===== src/rtl/lsu_pkg.sv =====
// lsu_pkg: shared definitions for the load/store unit.
//   - access size encodings (same encoding as the memory bitWid port)
//   - FSM state encoding for lsu_mem_master
//   - size_bytes(): number of bytes touched by an access size
package lsu_pkg;

  localparam logic [1:0] SZ_WORD = 2'b00;
  localparam logic [1:0] SZ_HALF = 2'b01;
  localparam logic [1:0] SZ_BYTE = 2'b10;
  localparam logic [1:0] SZ_BAD  = 2'b11;

  typedef enum logic [1:0] {
    ST_IDLE   = 2'b00,
    ST_ACCESS = 2'b01,
    ST_RESP   = 2'b10
  } lsu_state_e;

  // Illegal size reports 0 bytes; the checker rejects it on size alone.
  function automatic logic [2:0] size_bytes(input logic [1:0] size);
    case (size)
      SZ_WORD: size_bytes = 3'd4;
      SZ_HALF: size_bytes = 3'd2;
      SZ_BYTE: size_bytes = 3'd1;
      default: size_bytes = 3'd0;
    endcase
  endfunction

endpackage


===== src/rtl/lsu_access_check.sv =====
// lsu_access_check: combinational legality check of a memory access.
// Ports:
//   size_i [1:0]  access size (SZ_* encoding)
//   addr_i [31:0] byte address
//   err_o         1 = illegal size, misaligned, or beyond MEM_BYTES
module lsu_access_check
  import lsu_pkg::*;
#(
  parameter int unsigned MEM_BYTES = 128
) (
  input  logic [1:0]  size_i,
  input  logic [31:0] addr_i,
  output logic        err_o
);

  logic [32:0] end_s;
  logic        misalign_s;
  logic        range_s;

  // Alignment and range classification; the end address is formed in 33 bits
  // so an access near 0xFFFF_FFFF cannot wrap back into range.
  always_comb begin
    end_s   = {1'b0, addr_i} + {30'd0, size_bytes(size_i)};
    range_s = (end_s > 33'(MEM_BYTES));
    case (size_i)
      SZ_WORD: misalign_s = (addr_i[1:0] != 2'b00);
      SZ_HALF: misalign_s = addr_i[0];
      SZ_BYTE: misalign_s = 1'b0;
      default: misalign_s = 1'b1;
    endcase
    err_o = misalign_s | range_s;
  end

endmodule


===== src/rtl/lsu_mem_master.sv =====
// lsu_mem_master: load/store initiator between the core and the big-endian
// byte-addressed data memory. One request at a time.
// Ports:
//   CLK, Reset (async active-low)
//   req_*   : core request channel (valid/ready), req_ready high only in IDLE
//   resp_*  : response channel (valid/ready), data held until accepted
//   err_count: saturating count of rejected requests
//   mRD, mWR, sign, bitWid, DAddr, DataIn: registered memory port
//   DataOut : combinational read data from memory
module lsu_mem_master
  import lsu_pkg::*;
#(
  parameter int unsigned MEM_BYTES = 128,
  parameter int unsigned ERRW      = 8
) (
  input  logic            CLK,
  input  logic            Reset,
  input  logic            req_valid,
  output logic            req_ready,
  input  logic            req_we,
  input  logic [1:0]      req_size,
  input  logic            req_sign,
  input  logic [31:0]     req_addr,
  input  logic [31:0]     req_wdata,
  output logic            resp_valid,
  input  logic            resp_ready,
  output logic [31:0]     resp_rdata,
  output logic            resp_err,
  output logic [ERRW-1:0] err_count,
  output logic            mRD,
  output logic            mWR,
  output logic            sign,
  output logic [1:0]      bitWid,
  output logic [31:0]     DAddr,
  output logic [31:0]     DataIn,
  input  logic [31:0]     DataOut
);

  lsu_state_e      state_q;
  logic            mrd_q, mwr_q, sign_q;
  logic [1:0]      bitwid_q;
  logic [31:0]     daddr_q, datain_q;
  logic            resp_valid_q, resp_err_q;
  logic [31:0]     resp_rdata_q;
  logic [ERRW-1:0] err_count_q, err_count_d;
  logic            chk_err_s;

  lsu_access_check #(.MEM_BYTES(MEM_BYTES)) u_check (
    .size_i (req_size),
    .addr_i (req_addr),
    .err_o  (chk_err_s)
  );

  // Saturating increment of the reject counter.
  always_comb begin
    if (&err_count_q) begin
      err_count_d = err_count_q;
    end else begin
      err_count_d = err_count_q + {{(ERRW-1){1'b0}}, 1'b1};
    end
  end

  // Control FSM with all memory-side and response outputs registered.
  always_ff @(posedge CLK or negedge Reset) begin
    if (!Reset) begin
      state_q      <= ST_IDLE;
      mrd_q        <= 1'b0;
      mwr_q        <= 1'b0;
      sign_q       <= 1'b0;
      bitwid_q     <= 2'b00;
      daddr_q      <= 32'd0;
      datain_q     <= 32'd0;
      resp_valid_q <= 1'b0;
      resp_err_q   <= 1'b0;
      resp_rdata_q <= 32'd0;
      err_count_q  <= {ERRW{1'b0}};
    end else begin
      case (state_q)
        ST_IDLE: begin
          if (req_valid) begin
            if (chk_err_s) begin
              resp_valid_q <= 1'b1;
              resp_err_q   <= 1'b1;
              resp_rdata_q <= 32'd0;
              err_count_q  <= err_count_d;
              state_q      <= ST_RESP;
            end else begin
              daddr_q  <= req_addr;
              bitwid_q <= req_size;
              sign_q   <= req_sign;
              datain_q <= req_wdata;
              mrd_q    <= ~req_we;
              mwr_q    <= req_we;
              state_q  <= ST_ACCESS;
            end
          end
        end
        // Single access cycle: memory writes on the negedge in here, and
        // read data is sampled from DataOut at the closing posedge.
        ST_ACCESS: begin
          mrd_q        <= 1'b0;
          mwr_q        <= 1'b0;
          resp_rdata_q <= mrd_q ? DataOut : 32'd0;
          resp_err_q   <= 1'b0;
          resp_valid_q <= 1'b1;
          state_q      <= ST_RESP;
        end
        ST_RESP: begin
          if (resp_ready) begin
            resp_valid_q <= 1'b0;
            state_q      <= ST_IDLE;
          end
        end
        default: begin
          mrd_q        <= 1'b0;
          mwr_q        <= 1'b0;
          resp_valid_q <= 1'b0;
          state_q      <= ST_IDLE;
        end
      endcase
    end
  end

  assign req_ready  = (state_q == ST_IDLE);
  assign resp_valid = resp_valid_q;
  assign resp_rdata = resp_rdata_q;
  assign resp_err   = resp_err_q;
  assign err_count  = err_count_q;
  assign mRD        = mrd_q;
  assign mWR        = mwr_q;
  assign sign       = sign_q;
  assign bitWid     = bitwid_q;
  assign DAddr      = daddr_q;
  assign DataIn     = datain_q;

endmodule


===== config.mk =====
export PLATFORM = ihp-sg13g2
export DESIGN_NAME = lsu_mem_master
export DESIGN_NICKNAME = d
export VERILOG_FILES = /design/src/rtl/lsu_pkg.sv /design/src/rtl/lsu_access_check.sv /design/src/rtl/lsu_mem_master.sv
export SDC_FILE = /design/constraint.sdc
export NUM_CORES = 1
export LEC_CHECK = 0
export BUFFER_PORTS_ARGS = -buffer_cell sg13g2_buf_2
export CORE_MARGIN = 20
export CORE_UTILIZATION = 53
export CTS_CLUSTER_SIZE = 7
export DETAILED_ROUTE_END_ITERATION = 8
export GPL_TIMING_DRIVEN = 0
export PLACE_DENSITY_LB_ADDON = 0.2
export SLEW_MARGIN = 20
export SYNTH_ARGS = -nofsm -noshare
export SYNTH_HDL_FRONTEND = slang
export SYNTH_SLANG_ARGS = --single-unit
export TNS_END_PERCENT = 1

===== constraint.sdc =====
create_clock -name CLK -period 3 [get_ports CLK]
set_input_delay 0.3 -clock CLK [delete_from_list [all_inputs] [get_ports CLK]]
set_output_delay 0.3 -clock CLK [all_outputs]
set_load 0.05 [all_outputs]

Word-level counts from Yosys, hierarchy flattened
Index checks and enable logic that the tools add are counted.
{"block": "word_totals", "ff_bits": 113, "latchBits": 0, "mem_bits_rw": 0, "rom_bits": 0, "input_bits": 104, "output_inout_bits": 112, "word_cells": 59, "memories": 0}
{"block": "op_classes", "add_sub_neg": 2, "multipliers": 0, "div": 0, "order_cmp": 1, "eq_ne": 8, "shift": 0, "n_mux": 21, "bitwise_logic": 5, "reduce_logical": 11}
{"operator": "$mux W32", "n": 3}
{"operator": "$pmux W32 S2", "n": 1}
{"operator": "$add A32 B3 Y33", "n": 1}
{"operator": "$gt A33 B8 Y1 const B", "n": 1}
{"operator": "$reduce_and A3 Y1", "n": 4}
{"operator": "$pmux W3 S3", "n": 1}
{"operator": "$add A8 B1 Y8 const B", "n": 1}
{"operator": "$reduce_and A8 Y1", "n": 1}
{"operator": "$mux W1", "n": 7}
{"operator": "$mux W2", "n": 3}
{"operator": "$ne A2 B2 Y1 const B", "n": 3}
{"operator": "$pmux W1 S2", "n": 3}
{"operator": "$pmux W1 S3", "n": 2}
{"operator": "$pmux W2 S3", "n": 1}
{"operator": "$eq A2 B1 Y1 const B", "n": 2}
{"operator": "$eq A2 B2 Y1 const B", "n": 2}
{"operator": "$logic_not A2 Y1", "n": 2}
{"operator": "$not A1 Y1", "n": 4}
{"operator": "$reduce_and A4 Y1", "n": 1}
{"operator": "$reduce_bool A2 Y1", "n": 2}
{"operator": "$ne A2 B1 Y1 const B", "n": 1}
{"operator": "$reduce_and A2 Y1", "n": 1}
{"operator": "$or A1 B1 Y1", "n": 1}

Logic depth before layout (Yosys ltp)
Gate-level depths: netlist of run 1.
{"block": "logic_depth", "ltp_word": 8, "depth_mapped": 9, "mapped_depth_nobuf": 6}

Modules after synthesis
Synthesis of run 1 repeated with hierarchy kept, for this count alone.
{"block": "hier_totals", "cells_unflattened": 421, "area_unflattened_um2": 9062.8}
{"module": "lsu_mem_master", "instances": 1, "cells_per_inst": 344, "area_per_inst_um2": 8259.1, "seq_area_each_um2": 5535.7}
{"module": "lsu_access_check", "instances": 1, "cells_per_inst": 77, "area_per_inst_um2": 803.7, "seq_area_each_um2": 0.0}

Least setup slack after synthesis of run 1
No wires, ideal clock.
{"block": "synth_path", "kind": "input-to-reg", "from": "input req_addr[11]", "to": "register datain_q[0] (netlist: DataIn[0])", "setup_ns": 0.123, "t_arrival_ns": 1.498, "t_required_ns": 2.877, "slack_ns": 1.378, "stages": 8, "path_buffers": 2, "path_cell_list": "nor4_2 > and4_1 > o21ai_1 > or3_1 > buf_4 > nor3_2 > buf_8 > mux2_1"}
{"block": "synth_via", "elab_chain_len": 5}
{"element": "from (decl)", "line": "lsu_mem_master.sv:23", "text": "input logic [31:0] req_addr,"}
{"element": "$add A32 B3 Y33", "line": "lsu_access_check.sv:23", "text": "end_s = {1'b0, addr_i} + {30'd0, size_bytes(size_i)};"}
{"element": "$gt A33 B8 Y1", "line": "lsu_access_check.sv:24", "text": "range_s = (end_s > 33'(MEM_BYTES));"}
{"element": "$or A1 B1 Y1", "line": "lsu_access_check.sv:31", "text": "err_o = misalign_s | range_s;"}
{"element": "$not A1 Y1 (no source line)"}
{"element": "$reduce_and A3 Y1 (no source line)"}
{"element": "to (signal assigned)", "line": "lsu_mem_master.sv:91", "text": "datain_q <= req_wdata;"}
{"element": "to (decl)", "line": "lsu_mem_master.sv:42", "text": "logic [31:0] daddr_q, datain_q;"}
Every way passes these cells.
A chain may end at the register's enable or synchronous reset.

Worst setup path after layout of run 1
{"block": "layout_path", "from": "input req_addr[17]", "to": "register daddr_q[23] (netlist: DAddr[23])"}
{"block": "layout_via", "elab_chain_len": 5}
{"element": "$add A32 B3 Y33", "line": "lsu_access_check.sv:23"}
{"element": "$gt A33 B8 Y1", "line": "lsu_access_check.sv:24"}
{"element": "$or A1 B1 Y1", "line": "lsu_access_check.sv:31"}
{"element": "$not A1 Y1 (no source line)"}
{"element": "$reduce_and A3 Y1 (no source line)"}
{"element": "to (signal assigned)", "line": "lsu_mem_master.sv:88", "text": "daddr_q <= req_addr;"}
{"element": "to (decl)", "line": "lsu_mem_master.sv:42"}
Every way passes these cells.

==> results by stage, run 1 <==
Synthesis:
- The portion of synthesized area spent on multiplexers is 0.0916.
- The area fraction of the dominant cell type after synthesis is 0.635.
- The number of nets handed over by synthesis was approximately 500.
- Each instance of the synthesized netlist takes up on average 22.2 um^2.
- For this run, the register share of the synthesized area comes to 0.635.
- The synthesis warning total is 1.
- By area the synthesized netlist is led by dfrbpq_1, mux2_1, o21ai_1.
- The synthesized netlist occupies a cell area of 8710 um^2.
- The compound-cell area share of the yosys netlist is 0.0994.
- Synthesis inferred about 110 register bits.
- The most used flip-flop cell after synthesis is dfrbpq_1.
- Of the total synthesized cell area, the portion taken by AND, OR, NAND and NOR gates is 0.126.
- The number of distinct library cells after synthesis is 29.
- The combinational family with the most area after synthesis is simple AND/OR/NAND/NOR gates.
- Of the total synthesized cell area, the portion taken by XOR and XNOR cells is 0.00833.
- The synthesized design spends more area on one cell type than any other, namely dfrbpq_1.
- In the synthesized netlist, the number of instances is approximately 390.

Power and ir drop:
- The design internal power is around 3.2 mW.
- The switching power total is about 930 uW.
- The largest vdd supply drop is 4.90 mV.
- For this design the ratio of total power to cell area is 346 nW/um^2.
- For this design the static power due to leakage is between 300 and 400 nW.
- The part of the total power dissipated in combinational logic is 0.136.
- Of the total power, the clock network draws 0.310.
- The switching power share of the total is 0.225.
- The share of total power dissipated in sequential elements is 0.554.
- After layout, the design draws a total of 4.12 mW.

Final layout:
- The ratio of cells with drive above 1 in the final layout is 0.403.
- The area growth from synthesis to layout is 36.7%.
- The count of placed standard cells in the final layout, fillers left out is slightly above 700.
- The count of inserted antenna diode cells is 0.
- After the last flow step, the layout net total stands at 804.

Place:
- The placed wire-length estimate after detailed placement is around 17 mm.
- Routability-driven placement finished with a final weighted congestion of 0.596.
- The number of buffer cells added on primary ports is 215.
- In this run, placement finished with an instance count of ~650.

Critical path:
- Data arrives at the worst endpoint at 2.52 ns.
- Along the worst path, the maximum fanout reaches 8.
- The highest cell delay on the worst timing path is between 0.4 and 0.5 ns.
- The critical path contains buffers and inverters numbering 7 combined.
- The launching element type of the critical path is an input pin.
- For this design, the slowest cell found on the critical path is nor3_2.
- Traced cell by cell, the critical path runs through buf_2, nor4_1, nand4_1, or3_1, buf_4, buf_1, nor3_2, buf_8, buf_1, buf_8, buf_1, nor2b_2.
- The required time reported for the critical path endpoint is about 3.3 ns.
- Among cell families on the critical path, the largest total delay comes from buffers and inverters.
- The sort of element at the end of the critical path is a flip-flop.
- The critical path class is input pin to flip-flop.
- In this design, the critical path's most frequently occurring cell is buf_1.

Detailed routing:
- In the routed design, unresolved DRC markers number 0.
- The final layout contains routed wiring with a total length of between 20 and 25 mm.
- The post-detailed-route count of antenna-violating nets is 0.
- The count of TritonRoute iterations in the first routing pass is 4.
- The Metal2 routed wirelength after detailed routing is approximately 12 mm.
- Wire segments on Metal4 add up to about 600 um in the final route.
- The via count is ~4200.
- Dividing the detail-routed via count by the number of cells gives around 5.8.
- The number of DRC markers in iteration 0 is between 150 and 200.
- The average wire per standard cell is between 30 and 40 um.
- Summed over all nets, wire length on Metal3 after detailed routing comes to around 9.4 mm.

CTS:
- The clock latency on the worst-skew pair is ~0.42 ns.
- The buffer cell driving the clock tree root is buf_4.
- TritonCTS created between 40 and 50 clock buffers.
- The number of clock sinks is 113.
- Gates resized during post-CTS repair numbered 0.
- The clock transition time at the flip-flop clock pins of the worst setup and hold paths is 0.04 ns.
- The number of H-tree levels is 5.
- The number of setup buffers added after CTS is 0.
- Counting along the longest clock path gives a buffer depth of 3.
- The TritonCTS clock tree is built.
- In this run, post-CTS hold repair placed 0 buffers.

Floorplanning:
- In this run the core area contains 33 standard-cell rows.
- The area inside the core boundary is 15900 um^2.
- The initial utilization of the core area, before any placement, comes to 0.547.
- From left edge to right edge, the die measures ~170 um.
- The die extent in y is around 170 um.
- The die outline area is roughly 28000 um^2.
- The total number of tap cells is 0.
- The total I/O pin count is roughly 220.

Timing:
- In the finished design, the share of the clock period the worst path needs comes to 0.741.
- Counting I/O delays and the setup requirement, the final critical path takes roughly 2.2 ns.
- For the final database, setup skew stands at between 0.007 and 0.008 ns.
- Setup repair after global routing left no endpoint under its margin.
- Adding up every negative setup slack in the final design gives 0 ns.
- For the pin with the worst max-slew slack, the measured transition is roughly 0.48 ns.
- The final count of hold timing violations is 0.
- The upper clock frequency limit is about 450 MHz.
- Setup violations remaining at the end of the flow were counted as 0.
- Across all hold checks on the routed design, the worst slack comes to 0.0651 ns.
- The number of max-slew violations in the final report is 0.
- Measured against its own limit, the worst slew margin works out to 0.809.
- The max-fanout violation count is 1.

Job:
- The max-cap violation count is 0.

Status:
- The final reports fail on max-fanout violations.
- The flow ran to the end, but the final reports show violations.

Global routing:
- The number of global-route vias before repair came to roughly 4400.
- The number of antenna violations at the first check in global routing was 0.
- Global routing finished with a remaining overflow of 0.
- The total global-route track usage is 0.103.
- The first-pass GRT wire length is 32.1 mm.
- The largest net degree at the start of global routing is 17.

Worst hold path:
- The min-delay analysis places its worst path in the category input pin to flip-flop.
==> cell usage in the layout, fill, tap and decap left out, drive strengths merged, types with 9 or more instances in the layout <==
| cell type | synthesis | layout |
|---|---|---|
| a22oi | 34 | 34 |
| buf | 24 | 330 |
| dfrbpq | 113 | 113 |
| inv | 9 | 24 |
| mux2 | 44 | 44 |
| nand2b | 34 | 34 |
| nor2 | 9 | 9 |
| nor2b | 28 | 28 |
| nor4 | 10 | 10 |
| o21ai | 43 | 43 |
==> flip-flops by register name, summed over array words and instances, names as in the netlist <==
register    flops
DAddr          32
sign            1
mWR             1
bitWid          2
DataIn         32
resp_valid      1
mRD             1
resp_rdata     32
resp_err        1
state_q         2
err_count       8
==> Yosys cell counts (8+ instances only) <==
cell	count
dfrbpq_1	113
o21ai_1	43
nor2b_2	10
buf_1	16
nor2b_1	18
a22oi_1	34
nand2b_1	34
nand2_1	8
mux2_1	44
nor2_1	9
inv_1	9
==> power groups by stage <==
| stage | combinational, mW | clock (mW) | sequential, mW |
|---|---|---|---|
| floorplan | 0.128 | 0 | 2.50 |
| global placement | 0.539 | 0 | 2.30 |
| detailed placement | 0.560 | 0 | 2.30 |
| CTS | 0.561 | 1.29 | 2.28 |
| global route | 0.592 | 1.37 | 2.29 |
| finish | 0.560 | 1.28 | 2.28 |
==> final cells by class <==
class / instances / area (um^2)
buffer: 24 / 296
clock buffer: 49 / 856
clock inverter: 15 / 81.6
fill: 661 / 4020
inverter: 9 / 49.0
multi-input combinational: 246 / 2830
sequential: 113 / 5540
timing repair buffer: 257 / 2260
==> logic make-up (layout without fill, tap and decap cells) <==
family / Yosys count / after routing
AOI/OAI and AO/OA: 87 / 87
xor gates and xnor gates: 5 / 5
buffers and inverters: 33 / 354
DFF: 113 / 113
muxes: 44 / 44
and+or+nand+nor: 110 / 110
==> metrics by stage <==
step | utilization | setup slack, ns | instance area [um^2]
3_3_place_gp | 0.670 | 1.02 | 10700
5_1_grt | 0.748 | 0.629 | 11900
4_1_cts | 0.748 | 0.780 | 11900
2_1_floorplan | - | 1.38 | 8710
3_5_place_dp | 0.689 | 0.349 | 11000
6_report | 0.748 | 0.776 | 11900
==> final timing paths <==
kind	depth (start not counted)	endpoint	slack (ns)	start
worst max-delay path	12	DAddr[23]$_DFFE_PN0P_	0.78	req_addr[17]
worst max register to register	11	DAddr[23]$_DFFE_PN0P_	0.78	state_q[1]$_DFFE_PN0P_
min in group asynchronous	2	DataIn[7]$_DFFE_PN0P_	0.23	Reset
worst min register to register	1	DAddr[15]$_DFFE_PN0P_	0.28	DAddr[15]$_DFFE_PN0P_
worst min-delay path	2	DataIn[25]$_DFFE_PN0P_	0.07	req_wdata[25]
max in group asynchronous	5	resp_rdata[17]$_DFFE_PN0P_	2.01	Reset
==> routing by layer <==
| layer | track usage | share of wire |
|---|---|---|
| Metal5 | 0 | 0.0011 |
| Metal4 | 0 | 0.027 |
| Metal3 | 0.158 | 0.44 |
| Metal2 | 0.266 | 0.54 |
Power figures use the tool's default switching activity.
==> run 2, diff against run 1 <==
- CORE_UTILIZATION: 53 -> 44
- clock period: 3 -> 1.9 ns (I/O delays scaled with it)
==> run 2 against run 1 <==
The run still ends with max-fanout violations unresolved; non-clock buffer count increased by 8; worst hold slack lost 0.045 ns; die area increased by 15%; sequential cell count stayed put; first-iteration DRC count down 7.9%; cell count increased by 1.1%; critical path depth shrank 1; core utilization fell by 8.3 points; clock skew shrank 0.0021 ns; wire length shrank 0.67%; sequential share of layout area down 2.8 points; critical endpoint is now state_q[0]$_DFFE_PN0P_; largest power group unchanged.
==> results by stage, run 2 (same netlist as run 1, synthesis figures left out) <==
Status:
- The run finished, with violations left.
- The final reports fail on max-fanout violations.

Timing:
- The upper clock frequency limit is ~570 MHz.
- The final worst setup slack is approximately 0.14 ns.
- The final count of hold timing violations is 0.
- The count of endpoints failing setup in the final report is 0.
- The ratio of final minimum period to clock period is 0.925.
- The relative max-transition margin is 0.864.
- The max-fanout violation count came to 1.
- The number of max-slew violations in the final report is 0.
- The maximum clock skew at final layout is roughly 0.0057 ns.
- After layout, the minimum clock period comes to ~1.8 ns.
- The actual transition at the worst max-transition pin is ~0.34 ns.
- Setup repair after global routing left no endpoint under its margin.

Final layout:
- From synthesis to final layout, the design area changed by 45.6%.
- The final design instance area without fill is 12700 um^2.
- The net count of the finished layout is between 800 and 900.
- Of the cells placed in the final design, the portion with a size suffix greater than 1 is 0.406.
- Leaving out fill and tap cells, the most frequent cells in the layout are buf_2, dfrbpq_1, buf_1.
- The count of inserted antenna diode cells is 0.
- The commonest non-fill, non-tap cell in the layout is buf_2.

Job:
- Max-cap violations in this run came to 0.

Detailed routing:
- Using the TritonRoute via totals, the vias-per-cell ratio works out to approximately 5.5.
- The post-detailed-route count of antenna-violating nets is 0.
- Summing over every cut layer, the via total after detailed routing is 3999.
- After detailed routing, the number of remaining DRC violations is 0.
- The average wire per standard cell is between 20 and 30 um.
- The count of TritonRoute iterations in the first routing pass is 4.
- The final routed wirelength across all metal layers is 21.5 mm.
- For this block, the initial DRC count from the detailed router was ~170.

CTS:
- For the worst-skew pair, the clock arrives at the later sink with an insertion delay of about 0.36 ns.
- CTS built an H-tree with a depth of 5.
- The tree is rooted in a buf_8.
- The clock transition time at the flip-flop clock pins of the worst setup and hold paths is 0.02 ns.
- The number of clock buffers added by TritonCTS is between 40 and 50.
- The number of buffers on the longest clock path is 3.
- The number of clock sinks is between 100 and 150.
- TritonCTS built the clock tree.

Critical path:
- The worst setup path is captured at a flip-flop.
- The startpoint identified for the worst register-to-register timing path is state_q[1]$_DFFE_PN0P_.
- The worst setup slack for register-to-register paths is 0.14 ns.
- In this run the worst setup path begins at state_q[1]$_DFFE_PN0P_.
- The required time reported for the critical path endpoint is ~2.1 ns.
- The critical path class is flip-flop to flip-flop.
- In this run the worst path has a maximum fanout of 8.
- The launching element type of the critical path is a flip-flop.
- The critical path data arrival time is roughly 1.9 ns.

Power and ir drop:
- The power per unit of standard cell area is ~630 nW/um^2.
- The share of total power dissipated in sequential elements is 0.452.
- The analysis attributes to net switching a power of around 1.7 mW.
- The share of total power dissipated in the clock network is 0.436.
- Internal power comes to roughly 6.3 mW.
- Of the total power, the share spent switching nets is 0.212.
- The leakage component of the power is 509 nW.
- The share of total power dissipated in combinational logic is 0.112.
- Across the VDD grid, the largest voltage drop is between 5 and 6 mV.

Floorplanning:
- The placement row count is 36.
- The die outline area is ~33000 um^2.
- The die span in x is roughly 180 um.
- about 220 I/O pins were placed.
- The total number of tap cells is 0.
- The die is approximately 180 um tall.
- The area inside the core boundary is 19100 um^2.
- The initial utilization of the core area, before any placement, comes to 0.457.

Place:
- At the end of routability-driven placement, the weighted congestion stood at between 0.6 and 0.7.
- The HPWL after detailed placement is ~17 mm.
- The number of buffer cells added on primary ports is between 200 and 250.
- The total placed instance area is between 10000 and 15000 um^2.
- Before CTS, the worst setup slack after placement is -0.577 ns.

Global routing:
- The total global-route track usage is 0.0878.
- The number of global-route vias before repair is 4453.
- The first global-routing pass estimated approximately 32 mm of wire.
- The number of antenna violations at the first check in global routing is 0.
- The aggregate global routing overflow is 0.
- The largest net degree at the start of global routing is 17.

Worst hold path:
- The worst hold path class is input pin to flip-flop.
- The startpoint of the worst hold path is req_wdata[12].
-- run 2: routing by layer --
metal | wire length (um) | GRT usage | up-vias | part of all wire
Metal5 | 0 | 0 | - | 0
Metal1 | - | - | 2133 | -
Metal4 | 217 | 0 | 0 | 0.010
Metal2 | 10900 | 0.207 | 1812 | 0.51
Metal3 | 10400 | 0.151 | 54 | 0.48
-- run 2: final timing paths --
check,cells past startpoint,endpoint
setup / recovery,11,state_q[0]$_DFFE_PN0P_
hold / removal,2,DataIn[12]$_DFFE_PN0P_
setup reg to reg,11,state_q[0]$_DFFE_PN0P_
hold reg to reg,1,DAddr[8]$_DFFE_PN0P_
max in group asynchronous,5,resp_rdata[22]$_DFFE_PN0P_
min in group asynchronous,3,resp_rdata[30]$_DFFE_PN0P_
-- run 2: critical path, stage by stage (launching register included) --
cell      delay [ns]
dfrbpq_1        0.16
buf_1           0.08
buf_1           0.15
nand2b_1        0.15
or2_1           0.12
buf_1           0.14
nor3_2          0.13
buf_8           0.11
buf_8           0.07
buf_2           0.15
buf_8           0.11
buf_1           0.21
-- run 2: power by group through the flow --
stage	sequential [mW]	clock, mW	combinational [mW]
after global placement	3.63	0	0.860
after floorplan	3.95	0	0.203
final	3.61	3.48	0.898
after global routing	3.64	3.66	0.951
after detailed placement	3.64	0	0.891
after CTS	3.62	3.51	0.897
-- run 2: repair_timing --
item,in CTS,in global routing
setup buffers,2,0
hold endpoints to repair,1,4
hold buffers,1,4
setup endpoints to repair,50,40
pin swaps,1,0
resized for setup,0,4
-- run 2: area by class of cell --
type / instances / area [um^2]
clock inverters: 15 / 81.6
repair buffers: 265 / 2380
plain buffers: 24 / 296
clock buffers: 49 / 1500
inverters: 9 / 49.0
flip-flops and latches: 113 / 5540
fillers: 905 / 6390
multi-input cells: 246 / 2830
-- run 2: stage by stage --
stage	TNS, ns	util	hold slack (ns)	power, mW	std cells
finish	0	0.665	0.0197	7.99	721
global route	0	0.665	0.000203	8.24	721
CTS	0	0.661	0.00109	8.03	717
detailed placement	-21.75	0.575	0.265	4.53	650
global placement	0	0.559	0.265	4.49	607
floorplan	0	-	0.287	4.16	392
==> run 3, diff against run 2 <==
- CTS_BUF_LIST: not set -> sg13g2_buf_16
==> run 3 against run 2 <==
Highest routed layer unchanged; cell area grew 5.0%; critical path depth grew 2; cell count shrank 0.69%; sequential power is essentially flat; non-clock buffer count shrank 5; total power grew 18%; largest cell class unchanged; largest power group is now clock; the flow still finishes with violations (max-fanout violations); maximum frequency shrank 1.1%.
==> results by stage, run 3 (same netlist as run 1, synthesis figures left out) <==
Timing:
- The final count of hold timing violations came to 0.
- The count of endpoints failing setup in the final report is 0.
- The upper clock frequency limit is ~560 MHz.
- The relative max-transition margin is 0.866.
- The number of max-slew violations in the final report came to 0.
- After routing, the total negative slack on setup checks comes to 0 ns.
- Setup repair after global routing left no endpoint under its margin.
- The worst path needs 1.78 ns of the cycle, external delays included.
- The actual transition at the worst max-transition pin is around 0.34 ns.
- Of the available clock period, the critical path in the final layout requires 0.935.
- The max-fanout violation count came to 1.
- The maximum clock skew at final layout is roughly 0.0040 ns.

CTS:
- In this run the clock root is driven by a buf_16.
- The clock reaches the later pin of the worst-skew pair after ~0.28 ns.
- The number of H-tree levels is 5.
- The hold buffer count at CTS is 0.
- Clock-pin slew was measured on the worst setup and hold paths at around 0.02 ns.
- The TritonCTS clock tree is built.
- The number of buffers on the longest clock path is 3.
- The CTS buffer count is 49.
- Counting every sink on the clock net gives 113.

Critical path:
- The critical path data arrival time is 1.93 ns.
- The largest fanout of any net on the critical path is 8.
- In this run the critical register-to-register path is captured at DAddr[27]$_DFFE_PN0P_.
- Data on the critical path is required at its endpoint by 2.05 ns.
- Walking the worst path, the cells encountered are buf_2, nor4_1, nand4_1, or3_1, buf_4, buf_1, nor3_2, buf_8, buf_8, buf_2, buf_8, buf_1, nor2b_2.
- The start of the worst register-to-register path is state_q[1]$_DFFE_PN0P_.
- The launching element type of the critical path is an input pin.
- The critical path class is input pin to flip-flop.
- The cell count of the worst reg-to-reg path is 12.
- The critical path starts at req_addr[19].
- The worst setup path is captured at a flip-flop.
- By instance count, the cell type seen most on the critical path is buf_8.
- On the worst path, the slowest cell contributes a delay of around 0.24 ns.
- The worst register-to-register path has a setup slack of around 0.14 ns.
- The master of the slowest instance on the critical path is nand4_1.

Place:
- The placed instances occupy a cell area of roughly 11000 um^2.
- The number of buffer cells added on primary ports is between 200 and 250.
- After detailed placement, the design holds a cell count of 650.
- Routability-driven placement finished with a final weighted congestion of about 0.63.
- The placed wire-length estimate after detailed placement is ~17 mm.

Floorplanning:
- In this run the core area contains 36 standard-cell rows.
- The effective utilization at floorplan is 0.457.
- Tap insertion was completed with 0 tapcells.
- The die span in x is 181 um.
- The die outline area is 32700 um^2.
- approximately 220 I/O pins were placed.
- The area inside the core boundary is roughly 19000 um^2.
- The die extent in y is around 180 um.

Power and ir drop:
- The largest vdd supply drop is ~6.3 mV.
- The switching power total is about 1.9 mW.
- Of the total power, the share spent switching nets is 0.201.
- In this run the power density over the cells is a little over 700 nW/um^2.
- The part of the total power dissipated in combinational logic is 0.095.
- The design internal power is around 7.5 mW.
- Of the total power, registers draw 0.383.
- The share of total power dissipated in the clock network is 0.522.
- The leakage component of the power is around 490 nW.

Worst hold path:
- The endpoint with the worst hold slack is DataIn[12]$_DFFE_PN0P_.
- Counting instances, the worst hold path has a depth of 2.
- The startpoint identified for the worst hold timing path is req_wdata[12].
- The worst hold path class is input pin to flip-flop.

Final layout:
- Leaving out fill and tap cells, the most frequent cell in the layout is buf_2.
- The count of inserted antenna diode cells is 0.
- The count of cells in the finished layout, fillers not included, comes to slightly above 700.
- In the final layout, the share of cells above drive strength 1 is 0.409.
- The area growth from synthesis to final layout is 52.9%.
- In the layout the commonest cells are buf_2, dfrbpq_1, buf_1.
- Summing all non-filler instances in the final layout gives an area of between 10000 and 15000 um^2.
- At the end of the flow, the number of nets in the layout was 807.

Detailed routing:
- The final routed wirelength across all metal layers is around 22 mm.
- The Metal4 wirelength from detailed routing is roughly 170 um.
- The number of DRC markers in iteration 0 is about 140.
- The count of TritonRoute iterations in the first routing pass is 4.
- Detailed routing inserted a total of 4003 vias.
- The post-detailed-route count of antenna-violating nets is 0.
- The Metal2 routed wirelength after detailed routing is approximately 11 mm.
- After detailed routing, the Metal3 layer carries between 10 and 15 mm of wire.
- The detail-routed via count per cell is approximately 5.6.
- The average wire per standard cell is between 30 and 40 um.
- For this run, design rule violations remaining after detail routing come to 0.

Job:
- Max-cap violations in this run came to 0.

Global routing:
- Entering global routing, the biggest net connects 17 pins.
- The number of antenna violations at the first check in global routing is 0.
- For this run, the total global-route usage over all layers was measured as 0.0896.
- The aggregate global routing overflow is 0.
- The first global-routing pass estimated between 30 and 40 mm of wire.
- The number of global-route vias before repair was 4474.

Status:
- The flow ran to the end, but the final reports show violations.
- The checks that failed: max-fanout violations.
-- run 3: cell types whose count changed in the layout (fill, tap and decap cells not counted) --
cell / delta
buf_8: -33
buf_16: +33
dlygate4sd3_1: -5
-- run 3: metal layers --
metal	vias to the layer above	track usage	share of wire
Metal3	36	0.152	0.48
Metal4	0	0	0.0076
Metal1	2125	-	-
Metal5	-	0	0
Metal2	1842	0.213	0.51
-- run 3: layout make-up --
cell class | instances | area (um^2)
clock inverters | 15 | 81.6
flip-flops and latches | 113 | 5540
inverters | 9 | 49.0
clock buffers | 49 | 2220
plain buffers | 24 | 296
fillers | 846 | 5750
multi-input cells | 246 | 2830
repair buffers | 260 | 2300
-- run 3: worst max path at each step --
| stage | endpoint | slack (ns) | depth (start not counted) |
|---|---|---|---|
| floorplan | DataIn[0]$_DFFE_PN0P_ | 0.39 | 8 |
| global placement | DataIn[0]$_DFFE_PN0P_ | 0.06 | 8 |
| detailed placement | DAddr[24]$_DFFE_PN0P_ | -0.58 | 13 |
| CTS | DAddr[24]$_DFFE_PN0P_ | 0.008 | 12 |
| global route | DAddr[24]$_DFFE_PN0P_ | 0.02 | 12 |
| finish | DAddr[27]$_DFFE_PN0P_ | 0.12 | 13 |
-- run 3: repair_timing --
| item | CTS | global route |
|---|---|---|
| gates resized for setup | 0 | 4 |
| setup buffers | 2 | 0 |
| endpoints found under the setup margin | 50 | 40 |
| pin swaps | 1 | 0 |
-- run 3: worst max-delay path, delay by kind of cell --
family / cells / cell delay [ns]
simple gates: 5 / 0.81
buf+inv: 8 / 0.94
-- run 3: power groups by stage --
stage | clock network, mW | registers, mW | logic, mW
floorplan | 0 | 3.95 | 0.203
global placement | 0 | 3.63 | 0.860
detailed placement | 0 | 3.64 | 0.891
CTS | 4.96 | 3.62 | 0.897
global route | 5.10 | 3.64 | 0.945
finish | 4.92 | 3.62 | 0.892
-- run 3: stage by stage --
step / power (mW) / hold WS, ns / util / setup slack (ns)
after floorplan: 4.16 / 0.287 / - / 0.388
after detailed placement: 4.53 / 0.265 / 0.575 / -0.577
after CTS: 9.48 / 0.0764 / 0.698 / 0.00803
after global routing: 9.68 / 0.0745 / 0.698 / 0.0167
after global placement: 4.49 / 0.265 / 0.559 / 0.0581
final: 9.44 / 0.0991 / 0.698 / 0.124
